--- src/rtl/switch_pkg.sv ---
// Shared types and helpers for the pushbutton write-strobe conditioner.
package switch_pkg;

    localparam int unsigned ADDR_WIDTH = 16;
    localparam logic [ADDR_WIDTH-1:0] DEFAULT_VGA_CONTROL_ADDRESS = 16'h0002;

    typedef enum logic [0:0] {
        IDLE = 1'b0,
        HELD = 1'b1
    } switch_state_e;

    // Width of a counter that must hold values 0 .. n-1; never narrower than one bit.
    function automatic int unsigned cnt_width(input int unsigned n);
        return (n <= 2) ? 1 : $clog2(n);
    endfunction

endpackage

--- src/rtl/switch_debounce.sv ---
// One-bit input conditioner: multi-flop synchronizer followed by a stability counter.
module switch_debounce
    import switch_pkg::*;
#(
    parameter int unsigned SYNC_STAGES     = 2,
    parameter int unsigned DEBOUNCE_CYCLES = 120000,
    parameter logic        RESET_VALUE     = 1'b1
) (
    input  logic clk,
    input  logic reset,
    input  logic raw_i,
    output logic stable_o
);

    localparam int unsigned CNT_W = cnt_width(DEBOUNCE_CYCLES);
    localparam logic [CNT_W-1:0] CNT_LAST = CNT_W'(DEBOUNCE_CYCLES - 1);

    logic [SYNC_STAGES-1:0] sync_q;
    logic                   synced;
    logic                   stable_q, stable_d;
    logic [CNT_W-1:0]       cnt_q, cnt_d;

    assign synced   = sync_q[SYNC_STAGES-1];
    assign stable_o = stable_q;

    // Synchronizer chain; bit 0 is the metastability-exposed stage.
    always_ff @(posedge clk or posedge reset) begin
        if (reset) begin
            sync_q <= {SYNC_STAGES{RESET_VALUE}};
        end else begin
            sync_q <= {sync_q[SYNC_STAGES-2:0], raw_i};
        end
    end

    // Accept a change only after it has persisted for DEBOUNCE_CYCLES cycles.
    always_comb begin
        stable_d = stable_q;
        cnt_d    = cnt_q;
        if (synced == stable_q) begin
            cnt_d = '0;
        end else if (cnt_q == CNT_LAST) begin
            stable_d = synced;
            cnt_d    = '0;
        end else begin
            cnt_d = cnt_q + CNT_W'(1);
        end
    end

    always_ff @(posedge clk or posedge reset) begin
        if (reset) begin
            stable_q <= RESET_VALUE;
            cnt_q    <= '0;
        end else begin
            stable_q <= stable_d;
            cnt_q    <= cnt_d;
        end
    end

endmodule

--- src/rtl/switch_write_strobe.sv ---
// Pushbutton-driven register write: one strobe per debounced press with a DIP snapshot.
// Define SWITCH_AUTO_REPEAT_EN to add auto-repeat strobes while the button is held.
module switch_write_strobe
    import switch_pkg::*;
#(
    parameter int unsigned DEBOUNCE_CYCLES = 120000,
    parameter int unsigned SYNC_STAGES     = 2,
    parameter int unsigned DATA_WIDTH      = 8,
    parameter logic [ADDR_WIDTH-1:0] WRITE_ADDRESS = DEFAULT_VGA_CONTROL_ADDRESS
`ifdef SWITCH_AUTO_REPEAT_EN
    ,
    parameter int unsigned REPEAT_DELAY    = 6000000,
    parameter int unsigned REPEAT_PERIOD   = 1200000
`endif
) (
    input  logic                  clk,
    input  logic                  reset,
    input  logic                  button_n,
    input  logic [DATA_WIDTH-1:0] dip,
    output logic                  write_enable,
    output logic [ADDR_WIDTH-1:0] write_address,
    output logic [ADDR_WIDTH-1:0] data_out,
    output logic                  pressed
);

    logic                  btn_stable_n;
    logic                  btn_down;
    logic [DATA_WIDTH-1:0] dip_sync_q [SYNC_STAGES];
    logic [DATA_WIDTH-1:0] dip_synced;

    switch_state_e         state_q, state_d;
    logic                  we_q, we_d;
    logic [ADDR_WIDTH-1:0] data_q, data_d;
    logic                  pressed_q, pressed_d;

`ifdef SWITCH_AUTO_REPEAT_EN
    localparam int unsigned RPT_MAX = (REPEAT_DELAY > REPEAT_PERIOD) ? REPEAT_DELAY : REPEAT_PERIOD;
    localparam int unsigned RPT_W   = cnt_width(RPT_MAX);
    localparam logic [RPT_W-1:0] DELAY_LAST  = RPT_W'(REPEAT_DELAY - 1);
    localparam logic [RPT_W-1:0] PERIOD_LAST = RPT_W'(REPEAT_PERIOD - 1);

    logic [RPT_W-1:0] rpt_q, rpt_d;
    logic             first_q, first_d;
`endif

    switch_debounce #(
        .SYNC_STAGES    (SYNC_STAGES),
        .DEBOUNCE_CYCLES(DEBOUNCE_CYCLES),
        .RESET_VALUE    (1'b1)
    ) u_button (
        .clk     (clk),
        .reset   (reset),
        .raw_i   (button_n),
        .stable_o(btn_stable_n)
    );

    assign btn_down   = ~btn_stable_n;
    assign dip_synced = dip_sync_q[SYNC_STAGES-1];

    // DIP lines are only synchronized; they are sampled at strobe time.
    always_ff @(posedge clk or posedge reset) begin
        if (reset) begin
            for (int unsigned i = 0; i < SYNC_STAGES; i++) begin
                dip_sync_q[i] <= '0;
            end
        end else begin
            dip_sync_q[0] <= dip;
            for (int unsigned i = 1; i < SYNC_STAGES; i++) begin
                dip_sync_q[i] <= dip_sync_q[i-1];
            end
        end
    end

    // Press/release tracker; the strobe fires on the IDLE->HELD transition.
    always_comb begin
        state_d   = state_q;
        we_d      = 1'b0;
        data_d    = data_q;
        pressed_d = btn_down;
`ifdef SWITCH_AUTO_REPEAT_EN
        rpt_d     = rpt_q;
        first_d   = first_q;
`endif
        case (state_q)
            IDLE: begin
                if (btn_down) begin
                    state_d = HELD;
                    we_d    = 1'b1;
                    data_d  = ADDR_WIDTH'(dip_synced);
`ifdef SWITCH_AUTO_REPEAT_EN
                    rpt_d   = '0;
                    first_d = 1'b1;
`endif
                end
            end
            HELD: begin
                if (!btn_down) begin
                    state_d = IDLE;
`ifdef SWITCH_AUTO_REPEAT_EN
                    rpt_d   = '0;
                    first_d = 1'b1;
                end else if (rpt_q == (first_q ? DELAY_LAST : PERIOD_LAST)) begin
                    we_d    = 1'b1;
                    data_d  = ADDR_WIDTH'(dip_synced);
                    rpt_d   = '0;
                    first_d = 1'b0;
                end else begin
                    rpt_d   = rpt_q + RPT_W'(1);
`endif
                end
            end
            default: begin
                state_d = IDLE;
            end
        endcase
    end

    always_ff @(posedge clk or posedge reset) begin
        if (reset) begin
            state_q   <= IDLE;
            we_q      <= 1'b0;
            data_q    <= '0;
            pressed_q <= 1'b0;
`ifdef SWITCH_AUTO_REPEAT_EN
            rpt_q     <= '0;
            first_q   <= 1'b1;
`endif
        end else begin
            state_q   <= state_d;
            we_q      <= we_d;
            data_q    <= data_d;
            pressed_q <= pressed_d;
`ifdef SWITCH_AUTO_REPEAT_EN
            rpt_q     <= rpt_d;
            first_q   <= first_d;
`endif
        end
    end

    assign write_enable  = we_q;
    assign data_out      = data_q;
    assign pressed       = pressed_q;
    assign write_address = WRITE_ADDRESS;

endmodule

--- config.mk ---
export PLATFORM = asap7
export DESIGN_NAME = switch_write_strobe
export DESIGN_NICKNAME = d
export VERILOG_FILES = /design/src/rtl/switch_pkg.sv /design/src/rtl/switch_debounce.sv /design/src/rtl/switch_write_strobe.sv
export SDC_FILE = /design/constraint.sdc
export NUM_CORES = 1
export LEC_CHECK = 0
export BUFFER_PORTS_ARGS = -buffer_cell BUFx4_ASAP7_75t_R
export CAP_MARGIN = 5
export CELL_PAD_IN_SITES_DETAIL_PLACEMENT = 0
export CELL_PAD_IN_SITES_GLOBAL_PLACEMENT = 2
export CORE_MARGIN = 1.5
export CORE_UTILIZATION = 40
export CORNER = TC
export DETAILED_ROUTE_END_ITERATION = 10
export PLACE_DENSITY = 0.84
export SLEW_MARGIN = 15
export SYNTH_ARGS = -nofsm -noshare
export SYNTH_HDL_FRONTEND = slang
export SYNTH_SLANG_ARGS = --single-unit
--- constraint.sdc ---
# times in ps, capacitances in fF
create_clock -name clk -period 600 [get_ports clk]
set_clock_uncertainty 15 [all_clocks]
set_input_delay 60 -clock clk [delete_from_list [all_inputs] [get_ports clk]]
set_output_delay 60 -clock clk [all_outputs]
set_load 0.5 [all_outputs]
--- asap7_excerpts/config.mk ---
# From asap7/config.mk (excerpt)
# A value set with ?= is a default, which the design's own settings replace.
export DONT_USE_CELLS          = *x1p*_ASAP7* *xp*_ASAP7*
export DONT_USE_CELLS          += SDF* ICG*
export MIN_ROUTING_LAYER       ?= M2
export MIN_CLK_ROUTING_LAYER   ?= M4
export MAX_ROUTING_LAYER       ?= M7
--- asap7_excerpts/tech.lef ---
# From asap7/lef/asap7_tech_1x_201209.lef (excerpt)
LAYER M1
  TYPE ROUTING ;
  DIRECTION VERTICAL ;
  PITCH 0.036 ;
  WIDTH 0.018 ;
END M1
LAYER M2
  TYPE ROUTING ;
  DIRECTION HORIZONTAL ;
  WIDTH 0.018 ;
  PITCH 0.045 0.036 ;
END M2
LAYER M3
  TYPE ROUTING ;
  DIRECTION VERTICAL ;
  PITCH 0.036 ;
  WIDTH 0.018 ;
END M3
LAYER M4
  TYPE ROUTING ;
  DIRECTION HORIZONTAL ;
  PITCH 0.048 ;
  WIDTH 0.024 ;
END M4
LAYER M5
  TYPE ROUTING ;
  DIRECTION VERTICAL ;
  PITCH 0.048 ;
  WIDTH 0.024 ;
END M5
LAYER M6
  TYPE ROUTING ;
  DIRECTION HORIZONTAL ;
  PITCH 0.064 ;
  WIDTH 0.032 ;
END M6
LAYER M7
  TYPE ROUTING ;
  DIRECTION VERTICAL ;
  PITCH 0.064 ;
  WIDTH 0.032 ;
  TYPE ROUTING ;
  DIRECTION VERTICAL ;
END M7
# From asap7/lef/asap7sc7p5t_28_R_1x_220121a.lef (excerpt)
SITE asap7sc7p5t
  CLASS CORE ;
  SIZE 0.054 BY 0.270 ;
END asap7sc7p5t
--- asap7_excerpts/setRC.tcl ---
# From asap7/setRC.tcl (excerpt)
# kohm/um and fF/um, for estimates until the routed wires are extracted.
set_layer_rc -layer M2 -resistance 4.62311E-02 -capacitance 1.84542E-01
set_layer_rc -layer M3 -resistance 3.63251E-02 -capacitance 1.53955E-01
set_layer_rc -layer M4 -resistance 2.03083E-02 -capacitance 1.89434E-01
set_layer_rc -layer M5 -resistance 1.93005E-02 -capacitance 1.71593E-01
set_layer_rc -layer M6 -resistance 1.18619E-02 -capacitance 1.76146E-01
set_layer_rc -layer M7 -resistance 1.25311E-02 -capacitance 1.47030E-01
set_wire_rc -signal -resistance 3.23151E-02 -capacitance 1.73323E-01
set_wire_rc -clock -resistance 5.13971E-02 -capacitance 1.44549E-01
--- asap7_excerpts/cells.lib ---
/* Parts of the Liberty data used for synthesis and timing (excerpt, values as in the source). It
   holds, for a selection of cell families, the type with the most instances after synthesis of the
   first run. It also covers part of the worst setup path after layout of the first run. Delay
   tables are given for some arcs of that path, cut to the rows and columns near its slews and
   loads. Where several tables fit an arc's edges, the slowest sets its delay; tables that set no
   delay on this path are left out. Further tables are examples, with their first few index points
   only. Units and nominal conditions, the same in each file, are given once. Everything else is
   left out. */
/* asap7/lib/NLDM/asap7sc7p5t_INVBUF_RVT_TT_nldm_220122.lib.gz */
library (asap7sc7p5t_INVBUF_RVT_TT_nldm_211120) {
  delay_model : table_lookup;
  capacitive_load_unit (1,ff);
  leakage_power_unit : "1pW";
  time_unit : "1ps";
  voltage_unit : "1V";
  nom_temperature : 25;
  nom_voltage : 0.7;
  operating_conditions (PVT_0P7V_25C) {
    process : 1;
    temperature : 25;
    voltage : 0.7;
  }
  power_lut_template (power_template_7x7_x1) {
    variable_1 : input_transition_time;
    variable_2 : total_output_net_capacitance;
  }
  cell (BUFx2_ASAP7_75t_R) {
    area : 0.0729;
    leakage_power () {
      value : 136.426;
    }
    pin (Y) {
      direction : output;
      function : "A";
      internal_power () {
        related_pin : "A";
        rise_power (power_template_7x7_x1) {
          index_1 ("5, 10");
          index_2 ("1.44, 2.88");
          values ( \
            "0.173793, 0.182104", \
            "0.170148, 0.177769" \
          );
        }
      }
    }
    pin (A) {
      direction : input;
      capacitance : 0.534279;
    }
  }
  cell (INVx1_ASAP7_75t_R) {
    area : 0.04374;
    leakage_power () {
      value : 51.1588;
    }
    pin (Y) {
      direction : output;
      function : "!A";
    }
    pin (A) {
      direction : input;
      capacitance : 0.619928;
    }
  }
}
/* asap7/lib/NLDM/asap7sc7p5t_SEQ_RVT_TT_nldm_220123.lib */
library (asap7sc7p5t_SEQ_RVT_TT_nldm_220123) {
  lu_table_template (delay_template_7x7) {
    variable_1 : input_net_transition;
    variable_2 : total_output_net_capacitance;
  }
  power_lut_template (passive_power_template_7x1) {
    variable_1 : input_transition_time;
  }
  cell (DFFASRHQNx1_ASAP7_75t_R) {
    area : 0.37908;
    leakage_power () {
      value : 288.555;
    }
    pin (QN) {
      direction : output;
      function : "IQN";
      timing () {
        related_pin : "CLK";
        timing_sense : non_unate;
        timing_type : rising_edge;
        cell_fall (delay_template_7x7) {
          index_1 ("10, 20, 40, 80");
          index_2 ("2.88, 5.76");
          values ( \
            "68.9454, 82.3745", \
            "72.3062, 85.7377", \
            "77.9739, 91.4094", \
            "86.1947, 99.6339" \
          );
        }
      }
    }
    pin (CLK) {
      direction : input;
      capacitance : 0.462899;
      internal_power () {
        when : "(!D * !RESETN * !SETN * !QN)";
        rise_power (passive_power_template_7x1) {
          index_1 ("5, 10, 20");
          values ( \
            "0.267014, 0.264108, 0.259228" \
          );
        }
      }
    }
    pin (D) {
      direction : input;
      capacitance : 0.561679;
    }
    pin (RESETN) {
      direction : input;
      capacitance : 0.73979;
    }
    pin (SETN) {
      direction : input;
      capacitance : 1.07945;
    }
    ff (IQN,IQNN) {
      clear : "!SETN";
      clocked_on : "CLK";
      next_state : "!D";
      preset : "!RESETN";
    }
  }
}
/* asap7/lib/NLDM/asap7sc7p5t_SIMPLE_RVT_TT_nldm_211120.lib.gz */
library (asap7sc7p5t_SIMPLE_RVT_TT_nldm_211120) {
  lu_table_template (delay_template_7x7_x1) {
    variable_1 : input_net_transition;
    variable_2 : total_output_net_capacitance;
  }
  cell (AND2x4_ASAP7_75t_R) {
    area : 0.1458;
    pin (Y) {
      direction : output;
      function : "(A * B)";
      timing () {
        related_pin : "B";
        timing_sense : positive_unate;
        timing_type : combinational;
        cell_rise (delay_template_7x7_x1) {
          index_1 ("10, 20, 40");
          index_2 ("2.88, 5.76");
          values ( \
            "20.1789, 23.7591", \
            "23.3771, 26.9482", \
            "28.2726, 31.9331" \
          );
        }
      }
    }
    pin (A) {
      direction : input;
      capacitance : 1.02282;
    }
    pin (B) {
      direction : input;
      capacitance : 0.986417;
    }
  }
  cell (AND3x1_ASAP7_75t_R) {
    area : 0.08748;
    leakage_power () {
      value : 100.76;
    }
    pin (Y) {
      direction : output;
      function : "(A * B * C)";
    }
    pin (A) {
      direction : input;
      capacitance : 0.589755;
    }
    pin (B) {
      direction : input;
      capacitance : 0.553015;
    }
    pin (C) {
      direction : input;
      capacitance : 0.55229;
    }
  }
  cell (NAND2x1_ASAP7_75t_R) {
    area : 0.08748;
    leakage_power () {
      value : 91.2355;
    }
    pin (Y) {
      direction : output;
      function : "(!A) + (!B)";
    }
    pin (A) {
      direction : input;
      capacitance : 0.990183;
    }
    pin (B) {
      direction : input;
      capacitance : 0.990331;
    }
  }
  cell (OR3x2_ASAP7_75t_R) {
    area : 0.10206;
    pin (Y) {
      direction : output;
      function : "(A) + (B) + (C)";
      timing () {
        related_pin : "C";
        timing_sense : positive_unate;
        timing_type : combinational;
        cell_fall (delay_template_7x7_x1) {
          index_1 ("10, 20, 40, 80");
          index_2 ("2.88, 5.76, 11.52");
          values ( \
            "40.3225, 46.9183, 57.9874", \
            "42.3487, 48.9779, 60.0371", \
            "46.2295, 52.843, 63.8436", \
            "52.4161, 59.243, 70.4861" \
          );
        }
      }
    }
    pin (A) {
      direction : input;
      capacitance : 0.59146;
    }
    pin (B) {
      direction : input;
      capacitance : 0.551112;
    }
    pin (C) {
      direction : input;
      capacitance : 0.58047;
    }
  }
  cell (OR4x1_ASAP7_75t_R) {
    area : 0.10206;
    pin (Y) {
      direction : output;
      function : "(A) + (B) + (C) + (D)";
      timing () {
        related_pin : "C";
        timing_sense : positive_unate;
        timing_type : combinational;
        cell_fall (delay_template_7x7_x1) {
          index_1 ("20, 40, 80");
          index_2 ("1.44, 2.88");
          values ( \
            "43.1296, 49.7185", \
            "46.9748, 53.553", \
            "53.1594, 59.9944" \
          );
        }
      }
    }
    pin (A) {
      direction : input;
      capacitance : 0.596175;
    }
    pin (B) {
      direction : input;
      capacitance : 0.551855;
    }
    pin (C) {
      direction : input;
      capacitance : 0.547777;
    }
    pin (D) {
      direction : input;
      capacitance : 0.567232;
    }
  }
  cell (OR5x1_ASAP7_75t_R) {
    area : 0.11664;
    pin (Y) {
      direction : output;
      function : "(A) + (B) + (C) + (D) + (E)";
      timing () {
        related_pin : "E";
        timing_sense : positive_unate;
        timing_type : combinational;
        cell_fall (delay_template_7x7_x1) {
          index_1 ("40, 80, 160");
          index_2 ("2.88, 5.76, 11.52");
          values ( \
            "63.4548, 75.3126, 95.836", \
            "68.4875, 80.4544, 101.062", \
            "75.1443, 87.3886, 108.389" \
          );
        }
      }
    }
    pin (A) {
      direction : input;
      capacitance : 0.516661;
    }
    pin (B) {
      direction : input;
      capacitance : 0.469667;
    }
    pin (C) {
      direction : input;
      capacitance : 0.468006;
    }
    pin (D) {
      direction : input;
      capacitance : 0.468636;
    }
    pin (E) {
      direction : input;
      capacitance : 0.505944;
    }
  }
  cell (XOR2x2_ASAP7_75t_R) {
    area : 0.16038;
    pin (Y) {
      direction : output;
      function : "(A * !B) + (!A * B)";
      timing () {
        related_pin : "B";
        timing_sense : negative_unate;
        timing_type : combinational;
        when : "A";
        cell_rise (delay_template_7x7_x1) {
          index_1 ("20, 40");
          index_2 ("1.44, 2.88, 5.76");
          values ( \
            "37.7394, 41.5295, 48.0387", \
            "43.6157, 47.4716, 53.9766" \
          );
        }
      }
    }
    pin (A) {
      direction : input;
      capacitance : 0.920837;
    }
    pin (B) {
      direction : input;
      capacitance : 0.972031;
    }
  }
}
* After elaboration in Yosys (flattened, before gate mapping)
Index checks and enable logic that the tools add are counted.
** Storage, ports and cells
- Bits in registers :: 47
- Input bits :: 11
- Logic and storage cells :: 21
** Operators by class
- Add/subtract/negate cells :: 1
- Eq/ne operators :: 2
- Muxes and demuxes :: 4
- Bitwise operators :: 3
- Reductions and logical operators :: 2
** Operator list (number)
- 17-bit two-way mux :: 2
- 17-bit by 1-bit adder with 17-bit output, second input constant :: 1
- 17-bit == test, second input constant :: 1
- 2-bit AND reduction :: 2
- 1-bit inverter :: 3
- 1-bit two-way mux :: 2
- 1-bit == test :: 1

* Depth between registers and ports, before layout
Gate-level depths: netlist of the first run.
- Word-level depth :: 3
- Depth in mapped cells :: 6
- Mapped depth without buffers :: 5

* Modules after synthesis
Synthesis of the first run repeated with hierarchy kept, for this count alone.
** Unflattened totals
- Cell total of the unflattened synthesis :: 185
- Area total of the unflattened synthesis :: 29.350 um^2
** By module, submodules not included
- switch_debounce :: instances 1, cells each 94, area each 14.755 um^2, seq. area each 7.582 um^2
- switch_write_strobe :: instances 1, cells each 91, area each 14.595 um^2, seq. area each 9.856 um^2

* Worst setup path before layout of the first run
Ideal clock, no wire load.
- Kind :: register to register
- From :: reg u_button.cnt_q[0]
- To :: reg u_button.cnt_q[16]
- Setup time :: 18.5 ps
- Arrival :: 281.1 ps
- Slack :: 285.4 ps
- Cell stages (with the launch flop) :: 6
- Clock period less this slack :: 314.6 ps
- Cell sequence :: DFFASRHQNx1 -> OR5x1 -> OR3x2 -> OR4x1 -> XOR2x2 -> AND2x4
** On the way
- Cells in the longest elaborated chain, start to end :: 3
- Elaborated cells between the ends (all ways) :: 4
- Classes of those cells :: add/sub: 1; eq/ne: 1; mux: 2
** Ends and longest elaborated chain
- start: declaration :: line switch_debounce.sv:21 : logic [CNT_W-1:0] cnt_q, cnt_d;
- start signal: assignment :: line switch_debounce.sv:55 : cnt_q <= cnt_d;
- 17-bit by 1-bit adder with 17-bit output or 17-bit == test (tied branches) :: line switch_debounce.sv:45, switch_debounce.sv:41
- 17-bit two-way mux * :: line switch_debounce.sv:41 : end else if (cnt_q == CNT_LAST) begin
- 17-bit two-way mux * :: line switch_debounce.sv:39 : if (synced == stable_q) begin
- named net u_button.cnt_d[16] :: line switch_debounce.sv:21
The timed path passes the listed nets; every way through them passes the cells marked *.
A chain may end at the register's enable or synchronous reset.

* Worst setup path in the final report of the first run
Ends and elaborated chain as after synthesis.

* Use of the excerpt's cells after synthesis of the first run
** Instances and area
- DFFASRHQNx1 :: number 46, area 17.438 um^2
- BUFx2 :: number 28, area 2.041 um^2
- INVx1 :: number 26, area 1.137 um^2
- AND3x1 :: number 19, area 1.662 um^2
- NAND2x1 :: number 11, area 0.962 um^2
- OR4x1 :: number 5, area 0.510 um^2
- XOR2x2 :: number 3, area 0.481 um^2
- OR5x1 :: number 2, area 0.233 um^2
- AND2x4 :: number 1, area 0.146 um^2
- OR3x2 :: number 1, area 0.102 um^2
- other types (12) :: number 34, area 3.397 um^2
- all cells :: number 176, area 28.110 um^2

* Slew, load and delay along the final worst setup path of the first run
With extracted wires. A load is pins plus wire; the timer also models wire resistance, so a delay can differ from the table's value at that load.
** Launch
- Kind :: register to register
- Launch clock arrival :: 55.0 ps
** Arcs
- DFFASRHQNx1 :: arc CLK->QN, transitions rise->fall, input wire delay 0.0 ps, input transition 39.6 ps, output load 3.94 fF, cell delay 82.7 ps
- OR5x1 :: arc E->Y, transitions fall->fall, input wire delay 0.2 ps, input transition 46.5 ps, output load 3.80 fF, cell delay 67.8 ps
- OR3x2 :: arc C->Y, transitions fall->fall, input wire delay 0.7 ps, input transition 39.6 ps, output load 5.62 fF, cell delay 52.2 ps
- OR4x1 :: arc C->Y, transitions fall->fall, input wire delay 0.5 ps, input transition 29.8 ps, output load 1.62 fF, cell delay 45.8 ps
- XOR2x2 :: arc B->Y, transitions fall->rise, input wire delay 0.1 ps, input transition 20.8 ps, output load 1.03 fF, cell delay 36.9 ps
- AND2x4 :: arc B->Y, transitions rise->rise, input wire delay 0.1 ps, input transition 10.9 ps, output load 0.62 fF, cell delay 17.7 ps
** End of the path
- Arrival :: 359.6 ps
- Required time :: 626.4 ps
- Slack :: 266.8 ps

==> flow_summary.ini, run 1 <==
[synthesis]
ys_types = 22
yosysWarnings = 1
ys_seq_elements = 46
postSynth.asyncResetShare_pct = 100
yosys_most_used_dff = DFFASRHQNx1
synthesis.area_per_instance_sq_um = 0.160
synth_xor_xnor_area_share_pct = 2.33
yosys.area_share.simple_pct = 17.9
synth_area_sq_um = 28.1
post_synth_inst_count = 176
synth-compound-area-share_pct = 6.12
synth_comb_area_leader = simple AND/OR/NAND/NOR gates
yosys.area_share.adder_pct = 0
proportion_of_synthesized_chip_area_in_sequential_cells_pct = 62.0

[finish]
layout-drive-gt1-share_pct = 21.3
filler_cell_count = 376
leading_cell_type_in_the_layout_fill_and_taps_excluded = TIEHIx1
layout.cells.most_common_list = 47 x TIEHIx1, 46 x DFFASRHQNx1, 25 x INVx1
antennaDiodeCount = 0
syn_to_final_growth_pct = 21.3
finalNetCount = 263

[setup_path]
regToRegStartpoint = u_button.cnt_q[0]
cp.arrival_ps = 360
cp_slowest_cell = DFFASRHQNx1
timing.setup.critical_path_class = reg -> reg
r2r.worst_path.cells = 5
cp_data_required_time_ps = 626
crit_path_cell_trace = OR5x1, OR3x2, OR4x1, XOR2x2, AND2x4
worstSetupEndpointType = flip-flop
timing.critical_path.from_type = flip-flop
worstSetupStartpoint = u_button.cnt_q[0]
critical_path.max_stage_delay_ps = 83
timing.critical_path.fanout_max = 7

[die]
core-area_sq_um = 67.8
placementRows = 30
fp.dieH_um = 11.4
boundaryPins = 45
dieArea_sq_um = 130
initial_utilization_pct = 41.5
fp.dieW_um = 11.4

[sta]
setup_slack_ps = 267
timing.final.max_slew_violations = 0
setup_tns_ps = 0
worst_slew_pin_slew_ps = 198
timing.slew.headroom_pct = 38.0
report.final.hold_viol_count = 0
final.period_utilization_pct = 55.5
setup_repair_after_global_routing_missed_its_margin = no
max_freq_mhz = 3000
finalSetupViolations = 0
post_route_minimum_period_ps = 333

[detailed_routing]
drt-pass1-iter-count = 2
final_antenna_net_count = 0
route.final.wire_length_um = 418
drt_iter0_markers = 32
drc = 0
detail_route.wl_per_cell_um = 1.34
via_count = 1581
drt-vias-per-instance = 5.05

[place]
count_of_input_and_output_buffers = 20
finalWeightedCongestion = 0.530
dp_hpwl_um = 314
dp_slack_ps = 275

[power_and_ir_drop]
sequential_share_of_power_pct = 55.1
power.share.combinational_pct = 8.5
total_leakage_power_nw = 21.3
power.internal_mw = 0.0758
p_per_area_nw_per_um2 = 3290
ir_worst_vdd_mv = 1.17
clock_power_share_pct = 36.4
p_sw_mw = 0.0364
p_sw_share_pct = 32.4
report.power.total_mw = 0.112

[status]
run_status = complete, no violations

[min_path]
timing.hold.worst.class = in -> reg
hold-path-cell-count = 2
min_from = dip[3]

[global_routing]
globalRouteTotalUtil_pct = 4.21
number_of_global_route_vias_before_repair = 1493
largest_net_degree_at_the_start_of_global_routing = 47
grt.overflow.total = 0
grt_first_pass_wirelength_um = 691

[flow_run]
drv.max_cap_violation_count = 0

[clocking]
clock-root-buffer = BUFx2
clk_transition_reported_paths_ps = 41
clock_latency_on_the_worst_skew_pair_ps = 56
tritoncts.num_buffers = 5
numClockSinks = 46
htree_num_levels = 2
max_clock_buf_depth = 2
post_cts.resized_instances = 0
tritoncts = done
==> cell usage after synthesis, types with 2 or more instances <==
master,count,area (sq um)
INVx1,26,1.14
DFFASRHQNx1,46,17.4
OR3x1,7,0.612
OAI21x1,3,0.350
OR4x1,5,0.510
OR5x1,2,0.233
NAND2x1,11,0.962
BUFx2,28,2.04
OA21x2,2,0.204
AND3x1,19,1.66
XOR2x2,3,0.481
AOI21x1,9,1.05
OR2x2,4,0.350
AND2x2,3,0.262
==> path summary, 6_finish.rpt <==
path	to	slack, ps
setup / recovery	u_button.cnt_q[16]	267
hold / removal	dip_sync_q[11]	6
setup reg to reg	u_button.cnt_q[16]	267
hold reg to reg	dip_synced[1]	24
max in group asynchronous	u_button.stable_o	449
min in group asynchronous	dip_sync_q[12]	37
==> per-layer routing <==
metal / part of all wire [%] / wire (um) / GRT usage, %
M2: 42 / 177 / 9.48
M3: 44 / 186 / 7.57
M4: 9.3 / 39 / 2.19
M5: 3.3 / 14 / 1.61
M6: 0 / 0 / 0
M7: 0 / 0 / 0
==> worst max-delay path, delay by kind of cell (launching register included) <==
kind | cells | cell delay, ps
AND/OR/NAND/NOR | 4 | 183
flip-flops | 1 | 83
XOR/XNOR | 1 | 37
==> cells by family (layout without fill, tap and decap cells) <==
family / after synthesis / in the layout
AOI/OAI and AO/OA: 15 / 15
xor gates and xnor gates: 4 / 4
buffers and inverters: 54 / 63
DFF: 46 / 46
other: 2 / 70
and+or+nand+nor: 55 / 55
==> sequential cells by signal, indices dropped and copies added (netlist names) <==
register	cells
dip_sync_q	8
dip_synced	8
u_button.sync_q	2
data_out	8
u_button.cnt_q	17
pressed	1
u_button.stable_o	1
write_enable	1
==> power by group through the flow <==
stage	clock (mW)	combinational (mW)	sequential, mW
after global routing	0.0438	0.0105	0.0619
final	0.0409	0.00951	0.0618
after global placement	0	0.00834	0.0640
after floorplan	0	0.00869	0.0639
after CTS	0.0418	0.00933	0.0618
after detailed placement	0	0.00835	0.0641
==> stage by stage <==
stage / cell area [sq um] / utilization (%) / instances / hold WS (ps)
after detailed placement: 32.8 / 48.5 / 296 / 31.9
final: 34.1 / 50.3 / 313 / 6.25
after CTS: 34.1 / 50.3 / 313 / 4.21
after floorplan: 31.1 / - / 244 / 31.6
after global routing: 34.1 / 50.3 / 313 / 1.49
after global placement: 32.8 / 48.5 / 296 / 31.8
==> area by class of cell <==
type | count | area, sq um | share of cell area (%)
flip-flops and latches | 46 | 17.4 | 51.1
multi-input cells | 74 | 7.41 | 21.7
tie cells | 70 | 3.06 | 8.98
repair buffers | 29 | 2.70 | 7.91
well taps | 60 | 1.75 | 5.13
inverters | 26 | 1.15 | 3.38
clock buffers | 6 | 0.437 | 1.28
clock inverters | 2 | 0.160 | 0.470
==> timing repair <==
item	in CTS	in global routing
setup buffers	0	0
hold buffers	9	0
endpoints found under the hold margin	9	0
Note: power is estimated with default switching activity, not from simulation.
==> run 2: changes to the inputs <==
--- a/config.mk
+++ b/config.mk
@@ -10,10 +10,10 @@
 export CELL_PAD_IN_SITES_DETAIL_PLACEMENT = 0
 export CELL_PAD_IN_SITES_GLOBAL_PLACEMENT = 2
 export CORE_MARGIN = 1.5
-export CORE_UTILIZATION = 40
+export CORE_UTILIZATION = 33
 export CORNER = TC
 export DETAILED_ROUTE_END_ITERATION = 10
-export PLACE_DENSITY = 0.84
+export PLACE_DENSITY = 0.74
 export SLEW_MARGIN = 15
 export SYNTH_ARGS = -nofsm -noshare
 export SYNTH_HDL_FRONTEND = slang
==> constraint.sdc (replaced) <==
# times in ps, capacitances in fF
create_clock -name clk -period 290 [get_ports clk]
set_clock_uncertainty 15 [all_clocks]
set_input_delay 29 -clock clk [delete_from_list [all_inputs] [get_ports clk]]
set_output_delay 29 -clock clk [all_outputs]
set_load 0.5 [all_outputs]
==> run 2 against run 1 <==
Compared with the run above: the run now ends with setup timing unresolved; routed wire length up 11%; first-iteration DRC count up 140%; flip-flop and latch count unchanged; largest power group unchanged.
==> flow_summary.ini, run 2 (same netlist as run 1, synthesis figures left out) <==
[clocking]
max_clock_buf_depth = 2
numClockSinks = 46
htree_num_levels = 2
clock-root-buffer = BUFx2
tritoncts.num_buffers = 5
tritoncts = done
clock_latency_on_the_worst_skew_pair_ps = 58
clk_transition_reported_paths_ps = 45

[finish]
leading_cell_type_in_the_layout_fill_and_taps_excluded = TIEHIx1
final_core_utilization_pct = 46.6
layout.cells.most_common_list = 47 x TIEHIx1, 46 x DFFASRHQNx1, 33 x BUFx2
largest_register_ff_count = 17
filler_cell_count = 433
antennaDiodeCount = 0
layout-drive-gt1-share_pct = 32.5
largest_register = u_button.cnt_q
finalNetCount = 305
syn_to_final_growth_pct = 35.5
multi_input_comb_area_sq_um = 7.49
total_area_of_sequential_cells_sq_um = 17.4

[setup_path]
timing.setup.critical_path_class = reg -> reg
timing.critical_path.fanout_max = 4
cp_data_required_time_ps = 319
regToRegStartpoint = u_button.cnt_q[0]
critical_path.reg2reg.endpoint = u_button.cnt_q[16]
worst-r2r-setup-slack_ps = -7
timing.critical_path.from_type = flip-flop
r2r.worst_path.cells = 5
cp.arrival_ps = 325
worstSetupEndpointType = flip-flop

[detailed_routing]
drt-pass1-iter-count = 2
drc = 0
drt_iter0_markers = 78
detail_route.wl_per_cell_um = 1.28
route.final.wire_length_um = 462
via_count = 1761
final_antenna_net_count = 0
drt-vias-per-instance = 4.88

[global_routing]
grt_first_pass_wirelength_um = 776
number_of_global_route_vias_before_repair = 1694
globalRouteTotalUtil_pct = 3.99
grt.overflow.total = 0
largest_net_degree_at_the_start_of_global_routing = 32

[die]
placementRows = 33
initial_utilization_pct = 34.4
boundaryPins = 45
dieArea_sq_um = 150
fp.dieW_um = 12.2
core-area_sq_um = 81.8
fp.dieH_um = 12.2

[place]
count_of_input_and_output_buffers = 20
dp_slack_ps = -4.19
dp_hpwl_um = 341
finalWeightedCongestion = 0.534

[sta]
timing.slew.headroom_pct = 56.9
timing.final.max_slew_violations = 0
final.period_utilization_pct = 102
report.final.hold_viol_count = 0
worst_slew_pin_slew_ps = 138
setup_repair_after_global_routing_missed_its_margin = yes
post_route_minimum_period_ps = 297
setup_slack_ps = -6.68
max_freq_mhz = 3370
finalSetupViolations = 2

[power_and_ir_drop]
ir_worst_vdd_mv = 2.13
p_per_area_nw_per_um2 = 6690
total_leakage_power_nw = 28.1

[status]
run_status = finished, violations left
violations = setup timing

[flow_run]
drv.max_cap_violation_count = 0

[min_path]
timing.hold.worst.class = in -> async
-- run 2: cell count changes in the layout (fill, tap and decap cells not counted) --
cell    before  now
BUFx3        0   20
BUFx2       15   33
BUFx6f       0    3
BUFx10       0    1
INVx3        1    0
INVx5        0    1
OR2x2        4    3
OR2x6        0    1
-- run 2: stage by stage --
stage / cells / instance area [sq um] / hold slack (ps) / setup TNS, ps / total power, mW
floorplan: 244 / 31.1 / 3.62 / -52.7 / 0.150
global placement: 318 / 34.5 / 26.5 / 0 / 0.152
detailed placement: 318 / 34.5 / 26.6 / -4.19 / 0.152
CTS: 356 / 37.5 / 5.18 / -12.3 / 0.255
global route: 361 / 38.1 / 2.94 / -47.6 / 0.264
finish: 361 / 38.1 / 4.11 / -12.6 / 0.255
-- run 2: how the worst max path moves through the flow --
| stage | from | endpoint | slack (ps) | depth (start not counted) |
|---|---|---|---|---|
| global route | u_button.cnt_q[4] | u_button.cnt_q[16] | -16 | 5 |
| CTS | u_button.cnt_q[1] | u_button.cnt_q[16] | -12 | 5 |
| global placement | u_button.cnt_q[4] | u_button.cnt_q[16] | 2 | 5 |
| finish | u_button.cnt_q[0] | u_button.cnt_q[16] | -7 | 5 |
| floorplan | u_button.cnt_q[0] | u_button.cnt_q[16] | -23 | 5 |
| detailed placement | u_button.cnt_q[4] | u_button.cnt_q[16] | -4 | 5 |
-- run 2: worst max-delay path, stage by stage (launching register included) --
cell and delay [ps]:
DFFASRHQNx1 69, OR5x1 57, OR3x2 44, OR4x1 45, XOR2x2 36, AND2x4 18
-- run 2: power by group --
group	total [mW]	switching (mW)	internal, mW
Combinational	0.0275	0.0149	0.0126
Sequential	0.127	0.00172	0.125
Clock	0.100	0.0640	0.0361
-- run 2: area by class of cell --
type,count,area share (%)
tap,66,5.05
clock inverter,2,0.498
tie,70,8.04
clock buffer,6,1.49
sequential,46,45.8
inverter,26,3.02
multi-input combinational,74,19.7
timing repair buffer,71,16.5
-- run 2: repair_timing --
action / in CTS / in global routing
hold buffers: 28 / 0
setup endpoints to repair: 1 / 7
hold endpoints to repair: 36 / 0
gates resized for setup: 0 / 2
pin swaps: 3 / 5
setup buffers: 2 / 5
-- run 2: per-layer routing --
metal / GRT usage (%) / routed length, um / up-vias
M7: 0 / 0 / -
M6: 0 / 0 / 0
M5: 2.14 / 28 / 0
M4: 1.70 / 34 / 25
M3: 6.89 / 205 / 75
M2: 9.05 / 193 / 966
M1: - / - / 695
